==> src/rtl/serial_bit_tx_pkg.sv <==
// Shared definitions for the single-bit serial transmitter: FSM state
// encodings and helpers for the length port width and the effective length.
package serial_tx_pkg;

  localparam logic [1:0] ST_IDLE  = 2'b00;
  localparam logic [1:0] ST_SHIFT = 2'b01;
  localparam logic [1:0] ST_DONE  = 2'b10;

  // Bits needed to hold any length from 0 up to and including width.
  function automatic int len_width(input int width);
    return $clog2(width + 32'sd1);
  endfunction

  // A length of zero or one beyond the word size means "send the full word".
  function automatic int eff_len(input int len_v, input int width);
    if ((len_v == 32'sd0) || (len_v > width)) begin
      return width;
    end else begin
      return len_v;
    end
  endfunction

endpackage

==> src/rtl/serial_bit_tx_piso_shreg.sv <==
// Parallel-in serial-out shift register. The serial tap is always the end
// bit of the register: bit 0 for LSB-first, bit WIDTH-1 for MSB-first. For
// MSB-first the word is loaded left-aligned so that bit len-1 sits on the
// tap. next_bit shows the tap value the register will hold after this edge,
// so the parent can register it as the outgoing bit.
module piso_shreg #(
  parameter int WIDTH     = 8,
  parameter bit LSB_FIRST = 1'b0
) (
  input  logic                         clk,
  input  logic                         reset,
  input  logic                         load,
  input  logic                         shift,
  input  logic [WIDTH-1:0]             data,
  input  logic [$clog2(WIDTH+1)-1:0]   len_eff,
  output logic                         next_bit
);

  logic [WIDTH-1:0] q_r;
  logic [WIDTH-1:0] aligned_s;
  logic [WIDTH-1:0] next_q_s;

  // Align the incoming word so the first bit to send lands on the tap.
  always_comb begin
    aligned_s = data;
    if (LSB_FIRST) begin
      aligned_s = data;
    end else begin
      aligned_s = data << (WIDTH - int'(len_eff));
    end
  end

  // Next register contents: load, shift toward the tap, or hold.
  always_comb begin
    next_q_s = q_r;
    if (load) begin
      next_q_s = aligned_s;
    end else if (shift) begin
      if (LSB_FIRST) begin
        next_q_s = {1'b0, q_r[WIDTH-1:1]};
      end else begin
        next_q_s = {q_r[WIDTH-2:0], 1'b0};
      end
    end else begin
      next_q_s = q_r;
    end
  end

  assign next_bit = LSB_FIRST ? next_q_s[0] : next_q_s[WIDTH-1];

  // Shift register state, cleared by reset.
  always_ff @(posedge clk) begin
    if (reset) begin
      q_r <= '0;
    end else begin
      q_r <= next_q_s;
    end
  end

endmodule

==> src/rtl/serial_bit_tx.sv <==
// Serial bit transmitter: accepts a word on a ready/start handshake and
// emits it one bit per clock on W with a valid qualifier, followed by a
// single-cycle done pulse. All outputs come straight from flops.
module serial_bit_tx import serial_tx_pkg::*; #(
  parameter int   WIDTH      = 8,
  parameter bit   LSB_FIRST  = 1'b0,
  parameter logic IDLE_LEVEL = 1'b0
) (
  input  logic                       clk,
  input  logic                       reset,
  input  logic                       start,
  input  logic [WIDTH-1:0]           data,
  input  logic [$clog2(WIDTH+1)-1:0] len,
  output logic                       ready,
  output logic                       W,
  output logic                       valid,
  output logic                       done
);

  localparam int LW = len_width(WIDTH);

  logic [1:0]    state_r;
  logic          ready_r;
  logic          w_r;
  logic          valid_r;
  logic          done_r;
  logic [LW-1:0] cnt_r;
  logic [LW-1:0] len_r;
  logic [LW-1:0] len_eff_s;
  logic          load_s;
  logic          shift_s;
  logic          next_bit_s;

  assign len_eff_s = LW'(eff_len(int'(len), WIDTH));

  // Decide when the shift register loads a new word or advances one bit.
  always_comb begin
    load_s  = 1'b0;
    shift_s = 1'b0;
    case (state_r)
      ST_IDLE:  load_s  = start;
      ST_SHIFT: shift_s = (cnt_r != len_r);
      default: begin
        load_s  = 1'b0;
        shift_s = 1'b0;
      end
    endcase
  end

  piso_shreg #(
    .WIDTH     (WIDTH),
    .LSB_FIRST (LSB_FIRST)
  ) u_shreg (
    .clk      (clk),
    .reset    (reset),
    .load     (load_s),
    .shift    (shift_s),
    .data     (data),
    .len_eff  (len_eff_s),
    .next_bit (next_bit_s)
  );

  // Control FSM, bit counter and registered outputs.
  always_ff @(posedge clk) begin
    if (reset) begin
      state_r <= ST_IDLE;
      ready_r <= 1'b1;
      w_r     <= IDLE_LEVEL;
      valid_r <= 1'b0;
      done_r  <= 1'b0;
      cnt_r   <= '0;
      len_r   <= '0;
    end else begin
      case (state_r)
        ST_IDLE: begin
          if (start) begin
            // First bit appears on W one cycle after acceptance.
            state_r <= ST_SHIFT;
            ready_r <= 1'b0;
            w_r     <= next_bit_s;
            valid_r <= 1'b1;
            done_r  <= 1'b0;
            cnt_r   <= LW'(1);
            len_r   <= len_eff_s;
          end else begin
            state_r <= ST_IDLE;
            ready_r <= 1'b1;
            w_r     <= IDLE_LEVEL;
            valid_r <= 1'b0;
            done_r  <= 1'b0;
          end
        end
        ST_SHIFT: begin
          if (cnt_r == len_r) begin
            // Last bit has been held for a full cycle.
            state_r <= ST_DONE;
            ready_r <= 1'b0;
            w_r     <= IDLE_LEVEL;
            valid_r <= 1'b0;
            done_r  <= 1'b1;
          end else begin
            state_r <= ST_SHIFT;
            ready_r <= 1'b0;
            w_r     <= next_bit_s;
            valid_r <= 1'b1;
            done_r  <= 1'b0;
            cnt_r   <= cnt_r + LW'(1);
          end
        end
        ST_DONE: begin
          state_r <= ST_IDLE;
          ready_r <= 1'b1;
          w_r     <= IDLE_LEVEL;
          valid_r <= 1'b0;
          done_r  <= 1'b0;
          cnt_r   <= '0;
        end
        default: begin
          // Unreachable encoding: recover to a quiet idle.
          state_r <= ST_IDLE;
          ready_r <= 1'b1;
          w_r     <= IDLE_LEVEL;
          valid_r <= 1'b0;
          done_r  <= 1'b0;
          cnt_r   <= '0;
        end
      endcase
    end
  end

  assign ready = ready_r;
  assign W     = w_r;
  assign valid = valid_r;
  assign done  = done_r;

endmodule
==> config.mk <==
export PLATFORM = ihp-sg13g2
export DESIGN_NAME = serial_bit_tx
export DESIGN_NICKNAME = d
export VERILOG_FILES = /design/src/rtl/serial_bit_tx_pkg.sv /design/src/rtl/serial_bit_tx_piso_shreg.sv /design/src/rtl/serial_bit_tx.sv
export SDC_FILE = /design/constraint.sdc
export NUM_CORES = 1
export LEC_CHECK = 0
export ABC_AREA = 1
export BUFFER_PORTS_ARGS = -buffer_cell sg13g2_buf_2
export CAP_MARGIN = 10
export CELL_PAD_IN_SITES_DETAIL_PLACEMENT = 1
export CELL_PAD_IN_SITES_GLOBAL_PLACEMENT = 1
export CORE_MARGIN = 24
export CORE_UTILIZATION = 44
export DETAILED_ROUTE_END_ITERATION = 16
export GPL_TIMING_DRIVEN = 1
export PLACE_DENSITY = 0.92
export SETUP_SLACK_MARGIN = 0.5
export SYNTH_ARGS = -nofsm -noshare
export SYNTH_HDL_FRONTEND = slang
export SYNTH_SLANG_ARGS = --single-unit
==> constraint.sdc <==
create_clock -name clk -period 1.1 [get_ports clk]
set_input_delay 0 -clock clk [delete_from_list [all_inputs] [get_ports clk]]
set_output_delay 0 -clock clk [all_outputs]
set_load 0.02 [all_outputs]
# ---- After elaboration in Yosys (flattened, before gate mapping)
# Index checks and enable logic that the tools add are counted.
dict set report op_classes {
  addsub 2
  order_cmp 1
  eq_ne 5
  shift 1
  mux 20
  n_bitwise 1
  n_reduce_logical 7
}
# cell n
set op_table {}
lappend op_table {{$shl 8x32->8} 1}
lappend op_table {{$mux 8} 2}
lappend op_table {{$mux 4} 3}
lappend op_table {{$mux 1} 9}
lappend op_table {{$pmux 4 s2} 1}
lappend op_table {{$pmux 1 s2} 3}
lappend op_table {{$sub 4x4->5 const A} 1}
lappend op_table {{$add 4x1->4 const B} 1}
lappend op_table {{$eq 4x4->1} 1}
lappend op_table {{$gt 4x4->1 const B} 1}
lappend op_table {{$logic_not 4->1} 1}
lappend op_table {{$ne 2x2->1 const B} 2}
lappend op_table {{$ne 4x4->1} 1}
lappend op_table {{$pmux 2 s2} 1}
lappend op_table {{$reduce_and 2->1} 2}
lappend op_table {{$eq 2x1->1 const B} 1}
lappend op_table {{$logic_not 2->1} 1}
lappend op_table {{$mux 2} 1}
lappend op_table {{$reduce_bool 2->1} 1}
lappend op_table {{$reduce_or 2->1} 1}
lappend op_table {{$logic_or 1x1->1} 1}
lappend op_table {{$not 1->1} 1}
dict set report totals {
  regBits 22
  inputBits 15
  out_inout_bits 4
  word_cells 46
}

# ---- Longest topological paths before layout
# Gate-level depths: netlist (run 1).
dict set report logic_depth {
  word_depth 8
  ltp_mapped 10
  ltp_nobuf 10
}

# ---- Cells and area by module
# From an unflattened synthesis (run 1), not the netlist that was laid out.
dict set report hier_totals {
  cells_unflattened 196
  hier_area_um2 2563.7
}
# mod n_inst cells_per_inst area_each_um2 seq_area_each_um2
set by_module_without_submodules {}
lappend by_module_without_submodules {piso_shreg 1 110 1304.5 391.9}
lappend by_module_without_submodules {serial_bit_tx 1 86 1259.2 636.9}

# ---- Least setup slack after synthesis (run 1)
# OpenSTA, ideal clock, no wires.
dict set report synth_path {
  path_type {reg2reg}
  start {reg state_r[0]}
  end {reg u_shreg.q_r[3]}
  t_arrival_ns 0.822
  required_time_ns 0.974
  path_slack_ns 0.152
  path_stages_with_launch 8
  n_path_buf 0
  cell_sequence {dfrbpq_1 -> inv_2 -> nand3_1 -> nor3_2 -> inv_1 -> nor2_1 -> nor2_1 -> a21oi_1}
}
dict set report synth_between {
  elab_chain_cells 3
}
# element line_no
set synth_rtl {}
lappend synth_rtl {{from (decl)} serial_bit_tx.sv:22} ;# logic [1:0] state_r;
lappend synth_rtl {{from (signal assigned)} serial_bit_tx.sv:66} ;# state_r <= ST_IDLE;
lappend synth_rtl {{from (signal assigned)} serial_bit_tx.sv:78} ;# state_r <= ST_SHIFT;
lappend synth_rtl {{from (signal assigned)} serial_bit_tx.sv:86} ;# state_r <= ST_IDLE;
lappend synth_rtl {{$eq 2x1->1 / $logic_not 2->1 (equally long branches)} serial_bit_tx.sv:40} ;# case (state_r)
lappend synth_rtl {{$mux 1} serial_bit_tx.sv:40}
lappend synth_rtl {{$reduce_bool 2->1 (no source line) / $mux 8 (equally long branches)} --}
lappend synth_rtl {{to (signal assigned)} serial_bit_tx_piso_shreg.sv:56} ;# q_r <= next_q_s;
lappend synth_rtl {{to (decl)} serial_bit_tx_piso_shreg.sv:19} ;# logic [WIDTH-1:0] q_r;
# Several ways; a longest one is shown, not always the timed one.
# A chain may end at the register's enable or synchronous reset.

# ---- Final worst setup path (run 1)
dict set report layout_path {
  start {reg cnt_r[3]}
  end {reg u_shreg.q_r[4]}
}
dict set report layout_between {
  elab_chain_cells 3
}
# element line_no
set layout_rtl {}
lappend layout_rtl {{from (decl)} serial_bit_tx.sv:27} ;# logic [LW-1:0] cnt_r;
lappend layout_rtl {{from (signal assigned)} serial_bit_tx.sv:107} ;# cnt_r <= cnt_r + LW'(1);
lappend layout_rtl {{$ne 4x4->1} serial_bit_tx.sv:42} ;# ST_SHIFT: shift_s = (cnt_r != len_r);
lappend layout_rtl {{$mux 1} serial_bit_tx.sv:40}
lappend layout_rtl {{$reduce_bool 2->1 (no source line)} --}
# Every way passes these cells.

==> results.ini, run 1 <==
[routing]
vias_per_cell = 5.92
ant_nets = 0
vias = 1758
drc = 0
drt-initial-drc-count = 124
routed_wl_um = 8230
drt_first_pass_iters = 4
wl_per_cell_um = 27.7

[critical_path]
path_depth = 9
crit_buf_inv = 2
crit_path_end_kind = register
path_cells = xnor2_1 -> inv_1 -> nor2_2 -> nand2_2 -> nand2_2 -> buf_2 -> nand3_1 -> nand2_1 -> nor2_2
reg2reg_depth = 9
max_stage_delay_ns = 0.21
cp.required_ns = 1.18
cp_slowest_cell = dfrbpq_2
worstSetupPathType = reg2reg
rr_endpoint = u_shreg.q_r[4]
cp-startpoint = cnt_r[3]
rrSetupSlack_ns = 0.05
regToRegStartpoint = cnt_r[3]
arrival_ns = 1.14
crit_family = simple AND/OR/NAND/NOR gates
worstSetupEndpoint = u_shreg.q_r[4]
cp-start-kind = register
worst-path-max-fanout = 3

[clock_network]
clk_latency_ns = 0.20
clk_pin_slew_ns = 0.05
cts_made_buffers = 5
clockBufferDepth = 2
cts_root_buffer = buf_4
tritoncts = done
cts.sinks = 20
cts_max_level = 2

[timing]
fin_worst_skew_ns = 0.00611
hold_viol = 0
rsz0062_at_grt = true
fin_setup_tns_ns = 0
period_minus_slack_ns = 1.05
setup_viol = 0
worstMarginPinSlew_ns = 0.203
max_freq_mhz = 949
fanout_violations = 0
report.final.slew_viol_count = 0
slew_headroom_pct = 91.9
setup_ws_ns = 0.0468
fin_crit_sh_pct = 95.7
holdWs_ns = 0.0729

[global_route]
antenna_found_initial = 0
grt_max_degree = 9
grt_pass1_wl_um = 11100
grt_pass1_vias = 1668
track_usage_pct = 6.52
grt-ovfl-total = 0

[yosys]
syn-cell-area_um2 = 2550
synth_comb_area_leader = simple AND/OR/NAND/NOR gates
syn_area_per_cell_um2 = 11.9
synth_compound_area_share_pct = 5.33
synthMuxAreaShare_pct = 0
synthCells = 215
synth.distinct_cells = 19
yosysWarnings = 1
yosysSeqAreaShare_pct = 38.4
ys_ff_latch = 20
yosys.area_share.simple_pct = 46.8
synthXorXnorAreaFrac_pct = 3.98

[floorplanning]
dieHeight_um = 124
core.rowCount = 19
die_x_um = 124
initial_core_util_pct = 46.9
nWellTaps = 0
fp.dieArea_um2 = 15400
core_area_um2 = 5450
io-pin-count = 19

[status]
status = complete, no violations

[pwr]
power_switching_mw = 0.599
switching_share_pct = 28.3
power.static_leakage_nw = 99.6
irDropWorstVdd_mv = 5.27
clkPwrFrac_pct = 18.7
p_int_mw = 1.52
seqPwrFrac_pct = 52.4
p_per_area_nw_per_um2 = 597
combPwrFrac_pct = 28.9

[place]
dp.final_hpwl_um = 4380
numPortBuffers = 18
post-place-ws_ns = 0.0580
routabilityCongestion = 0.475

[cells_and_area]
post-route-util_pct = 65.1
final_cell_mix = 49 x nand2_1, 27 x buf_1, 26 x nand2_2
area_growth_pct = 38.7
fillCellCount = 414
drive_above_1_share_pct = 37.0
antenna_cells = 0
nNetsFinal = 311
final_common_cell = nand2_1

[run]
cap_violations = 0

[worst_hold_path]
hold_class = in2reg

## through the flow
stage	std cells	power [mW]	cell area [µm²]
after CTS	287	1.97	3310
after global routing	297	2.21	3540
final	297	2.12	3540
after global placement	255	1.47	2910
after detailed placement	255	1.49	2910
after floorplan	234	1.37	2720
## worst reg2reg max path, stage delays in order (launching register included)
cell	delay [ns]
dfrbpq_2	0.21
xnor2_1	0.13
inv_1	0.07
nor2_2	0.07
nand2_2	0.07
nand2_2	0.06
buf_2	0.09
nand3_1	0.11
nand2_1	0.09
nor2_2	0.04
## how the worst min path moves through the flow
stage / from / to / slack (ns) / cells after the start
2_1_floorplan: reset / u_shreg.q_r[0] / 0.05 / 1
3_3_place_gp: reset / cnt_r[1] / 0.18 / 2
3_5_place_dp: reset / cnt_r[1] / 0.18 / 2
4_1_cts: reset / cnt_r[1] / -0.02 / 2
5_1_grt: reset / ready / 0.07 / 3
6_report: reset / ready / 0.07 / 3
## power groups by stage
stage / combinational [mW] / sequential, mW / clock (mW)
2_1_floorplan: 0.256 / 1.11 / 0
3_3_place_gp: 0.359 / 1.11 / 0
3_5_place_dp: 0.373 / 1.12 / 0
4_1_cts: 0.478 / 1.10 / 0.387
5_1_grt: 0.666 / 1.11 / 0.429
6_report: 0.612 / 1.11 / 0.395
## cell type report
class / count / area (µm²) / share of cell area (%)
multi-input cells: 171 / 1610 / 45.4
flip-flops and latches: 20 / 998 / 28.2
repair buffers: 57 / 555 / 15.7
tie cells: 20 / 145 / 4.10
inverters: 21 / 142 / 3.99
clock buffers: 8 / 94.3 / 2.66
## sequential cells by signal, summed over array words and instances, names as in the netlist
register / count
cnt_r: 4
done: 1
ready: 1
u_shreg.q_r: 7
len_r: 4
state_r: 2
W: 1
## per-layer routing
metal / global-route usage, % / wire, µm / up-vias
Metal1: - / - / 825
Metal5: 0 / 0 / -
Metal4: 0.477 / 747 / 0
Metal3: 8.99 / 3150 / 93
Metal2: 17.7 / 4340 / 840
## cells in the mapped netlist
cell type  instances  share of area [%]
nor3_1             5                1.8
nand3_1           18                6.4
nor2_2             5                2.1
inv_1             18                3.8
nand2b_1           7                2.5
o21ai_1            3                1.1
nor2b_1            5                1.8
inv_2              3               0.85
xnor2_1            4                2.3
a21oi_1           12                4.3
nor3_2             1               0.64
dfrbpq_1          20                 38
tiehi              1               0.28
xor2_1             3                1.7
nand3b_1           1               0.50
buf_1              2               0.57
nand2_2            5                2.1
nor2_1            32                9.1
nand2_1           70                 20
## cells by family (layout without fill, tap and decap cells)
| kind of cell | count (synthesis) | in the layout |
|---|---|---|
| AO/OA/AOI/OAI | 15 | 15 |
| XOR/XNOR | 7 | 7 |
| buffers and inverters | 23 | 86 |
| flip-flops | 20 | 20 |
| other | 1 | 20 |
| AND/OR/NAND/NOR | 149 | 149 |
## repair_timing
item | in CTS | in global routing
setup endpoints to repair | 20 | 21
pin swaps | 14 | 17
endpoints found under the hold margin | 4 | 4
setup buffers | 24 | 9
resized for setup | 30 | 34
Note: power is estimated with default switching activity, not from simulation.
==> run 2, diff against run 1 <==
- ABC_AREA: 1 -> unset
- CORE_ASPECT_RATIO: unset -> 1.4
- CORE_UTILIZATION: 44 -> 45
- HOLD_SLACK_MARGIN: unset -> 0.03
==> run 2 against run 1 <==
The flow now finishes with violations (negative setup slack). Maximum frequency is 8.1% lower. Worst setup slack lost 0.093 ns. Register-to-register slack worse by 0.09 ns. Clock power decreased by 9.9%. Largest cell class unchanged. Largest power group unchanged.
==> results.ini, run 2 <==
[pwr]
seqPwrFrac_pct = 54.3
p_int_mw = 1.54
p_per_area_nw_per_um2 = 597
fin_total_pwr_mw = 2.01
combPwrFrac_pct = 28.0
switching_share_pct = 23.7
clkPwrFrac_pct = 17.7
power.static_leakage_nw = 104
irDropWorstVdd_mv = 3.08
power_switching_mw = 0.477

[clock_network]
cts_max_level = 2
clockBufferDepth = 2
clk_latency_ns = 0.19
cts_root_buffer = buf_4
tritoncts = done
cts_made_buffers = 5
holdBufCountCts = 1
cts.sinks = 20
clk_pin_slew_ns = 0.04

[timing]
report.final.slew_viol_count = 0
setup_viol = 7
slew_headroom_pct = 91.4
hold_viol = 0
fin_setup_tns_ns = -0.151
setup_ws_ns = -0.0460
max_freq_mhz = 873
period_minus_slack_ns = 1.15
rsz0062_at_grt = true
fanout_violations = 0
fin_crit_sh_pct = 104
worstMarginPinSlew_ns = 0.215
fin_worst_skew_ns = 0.00764

[yosys]
synth_common_cells = 21 x nand2_1, 20 x dfrbpq_1, 17 x a21oi_1, 17 x nor2_1, 13 x inv_1
synth.top_cell.area_share_pct = 39.8
ys.flop_type = dfrbpq_1
synth.distinct_cells = 34
yosysSeqAreaShare_pct = 39.8
yosysTopAreaCell = dfrbpq_1
ys_ff_latch = 20
yosys.area_share.simple_pct = 29.4
synth_compound_area_share_pct = 15.4
synthXorXnorAreaFrac_pct = 3.54
syn-cell-area_um2 = 2460
syn_area_per_cell_um2 = 14.2
yosysWarnings = 1
synth_comb_area_leader = simple AND/OR/NAND/NOR gates
yosysMostFrequentCell = nand2_1
synthCells = 173
synthMuxAreaShare_pct = 5.24
synthTopCellsByArea = dfrbpq_1 40%, a21oi_1 6.3%, nand2_1 6.2%

[place]
routabilityCongestion = 0.498
numPortBuffers = 18
dp.final_hpwl_um = 4190

[status]
status = finished, violations left
violations = negative setup slack

[cells_and_area]
reg.largest.list = u_shreg.q_r x7, cnt_r x4, len_r x4
area_growth_pct = 37.1
fillCellCount = 374
largest_register_ffs = 7
top_register = u_shreg.q_r
antenna_cells = 0
final_common_cell = buf_1
drive_above_1_share_pct = 28.4
nNetsFinal = 265
final_cell_mix = 26 x buf_1, 24 x buf_2, 20 x tiehi

[worst_hold_path]
hold_class = in2reg
holdCritStartpoint = start

[critical_path]
cp-start-kind = register
worst-path-max-fanout = 4
cp-startpoint = len_r[1]
rrSetupSlack_ns = -0.05
cp.required_ns = 1.16
worstSetupPathType = reg2reg
regToRegStartpoint = len_r[1]
crit_path_end_kind = register
arrival_ns = 1.21

[floorplanning]
dieHeight_um = 135
core.rowCount = 22
die_x_um = 110
initial_core_util_pct = 47.4
core_area_um2 = 5190
io-pin-count = 19
fp.dieArea_um2 = 15000
nWellTaps = 0

[global_route]
grt-ovfl-total = 0
grt_pass1_wl_um = 9990
grt_pass1_vias = 1497
grt_max_degree = 9
antenna_found_initial = 0
track_usage_pct = 6.11

[routing]
drc = 0
routed_wl_um = 6800
drt-initial-drc-count = 121
vias_per_cell = 6.08
vias = 1519
drt_first_pass_iters = 4
wl_per_cell_um = 27.2
ant_nets = 0

[run]
cap_violations = 0

[run 2: cell count changes after synthesis, sizes merged, moves of 5 or more]
cell   previous run  this run
inv              21        13
nor2             37        18
mux2              0         7
nand2            75        21
o21ai             3        10
buf               2         7
a21oi            12        18
nand3            18         7
[run 2: power groups by stage]
stage | clock network, mW | registers [mW] | logic, mW
6_report | 0.356 | 1.09 | 0.565
5_1_grt | 0.401 | 1.10 | 0.607
3_3_place_gp | 0 | 1.10 | 0.322
3_5_place_dp | 0 | 1.10 | 0.334
2_1_floorplan | 0 | 1.10 | 0.239
4_1_cts | 0.360 | 1.09 | 0.454
[run 2: worst max-delay path, cell delays in order, from the launching register on]
cell	delay, ns
dfrbpq_1	0.20
xor2_1	0.11
nor4_2	0.20
buf_1	0.14
buf_8	0.09
nor2_2	0.05
nand3b_1	0.13
a21oi_2	0.09
[run 2: kinds of logic (layout without fill, tap and decap cells)]
family | count (synthesis) | count (layout)
flops | 20 | 20
compound gates | 37 | 37
mux | 7 | 7
other cells | 1 | 20
xor+xnor | 6 | 6
buf+inv | 21 | 79
simple gates | 81 | 81
[run 2: path summary, 6_finish.rpt]
check             cells past startpoint  endpoint
setup reg to reg                      7  cnt_r[1]
hold reg to reg                       2  len_r[1]
hold / removal                        3     ready
setup / recovery                      7  cnt_r[1]
[run 2: cell type report]
class                      count  area, µm²  share of cell area, %
clock buffer                   7       87.1                   2.58
sequential                    20        991                   29.4
multi-input combinational    131       1410                   41.9
timing repair buffer          59        666                   19.7
tie                           20        145                   4.30
inverter                      13       70.8                   2.10
[run 2: what timing repair did]
action | CTS | global route
pin swaps | 11 | 8
endpoints found under the setup margin | 21 | 20
resized for setup | 22 | 19
endpoints found under the hold margin | 6 | 1
setup buffers | 18 | 6
[run 2: per-stage QoR]
step	std cells	setup slack, ns	instance area (µm²)	hold WS [ns]	util (%)
final	250	-0.0460	3370	0.0434	65.0
after global placement	218	0.0352	2830	0.178	54.6
after floorplan	192	-0.0199	2630	0.123	-
after CTS	244	0.0117	3220	0.0273	62.0
after global routing	250	-0.122	3370	0.0378	65.0
after detailed placement	218	-0.0208	2830	0.179	54.6
[run 2: metal layers]
layer,up-vias,GRT usage [%],routed length (µm)
Metal5,-,0,30
Metal4,4,0.196,401
Metal3,63,8.05,2510
Metal2,715,17.6,3860
Metal1,737,-,-
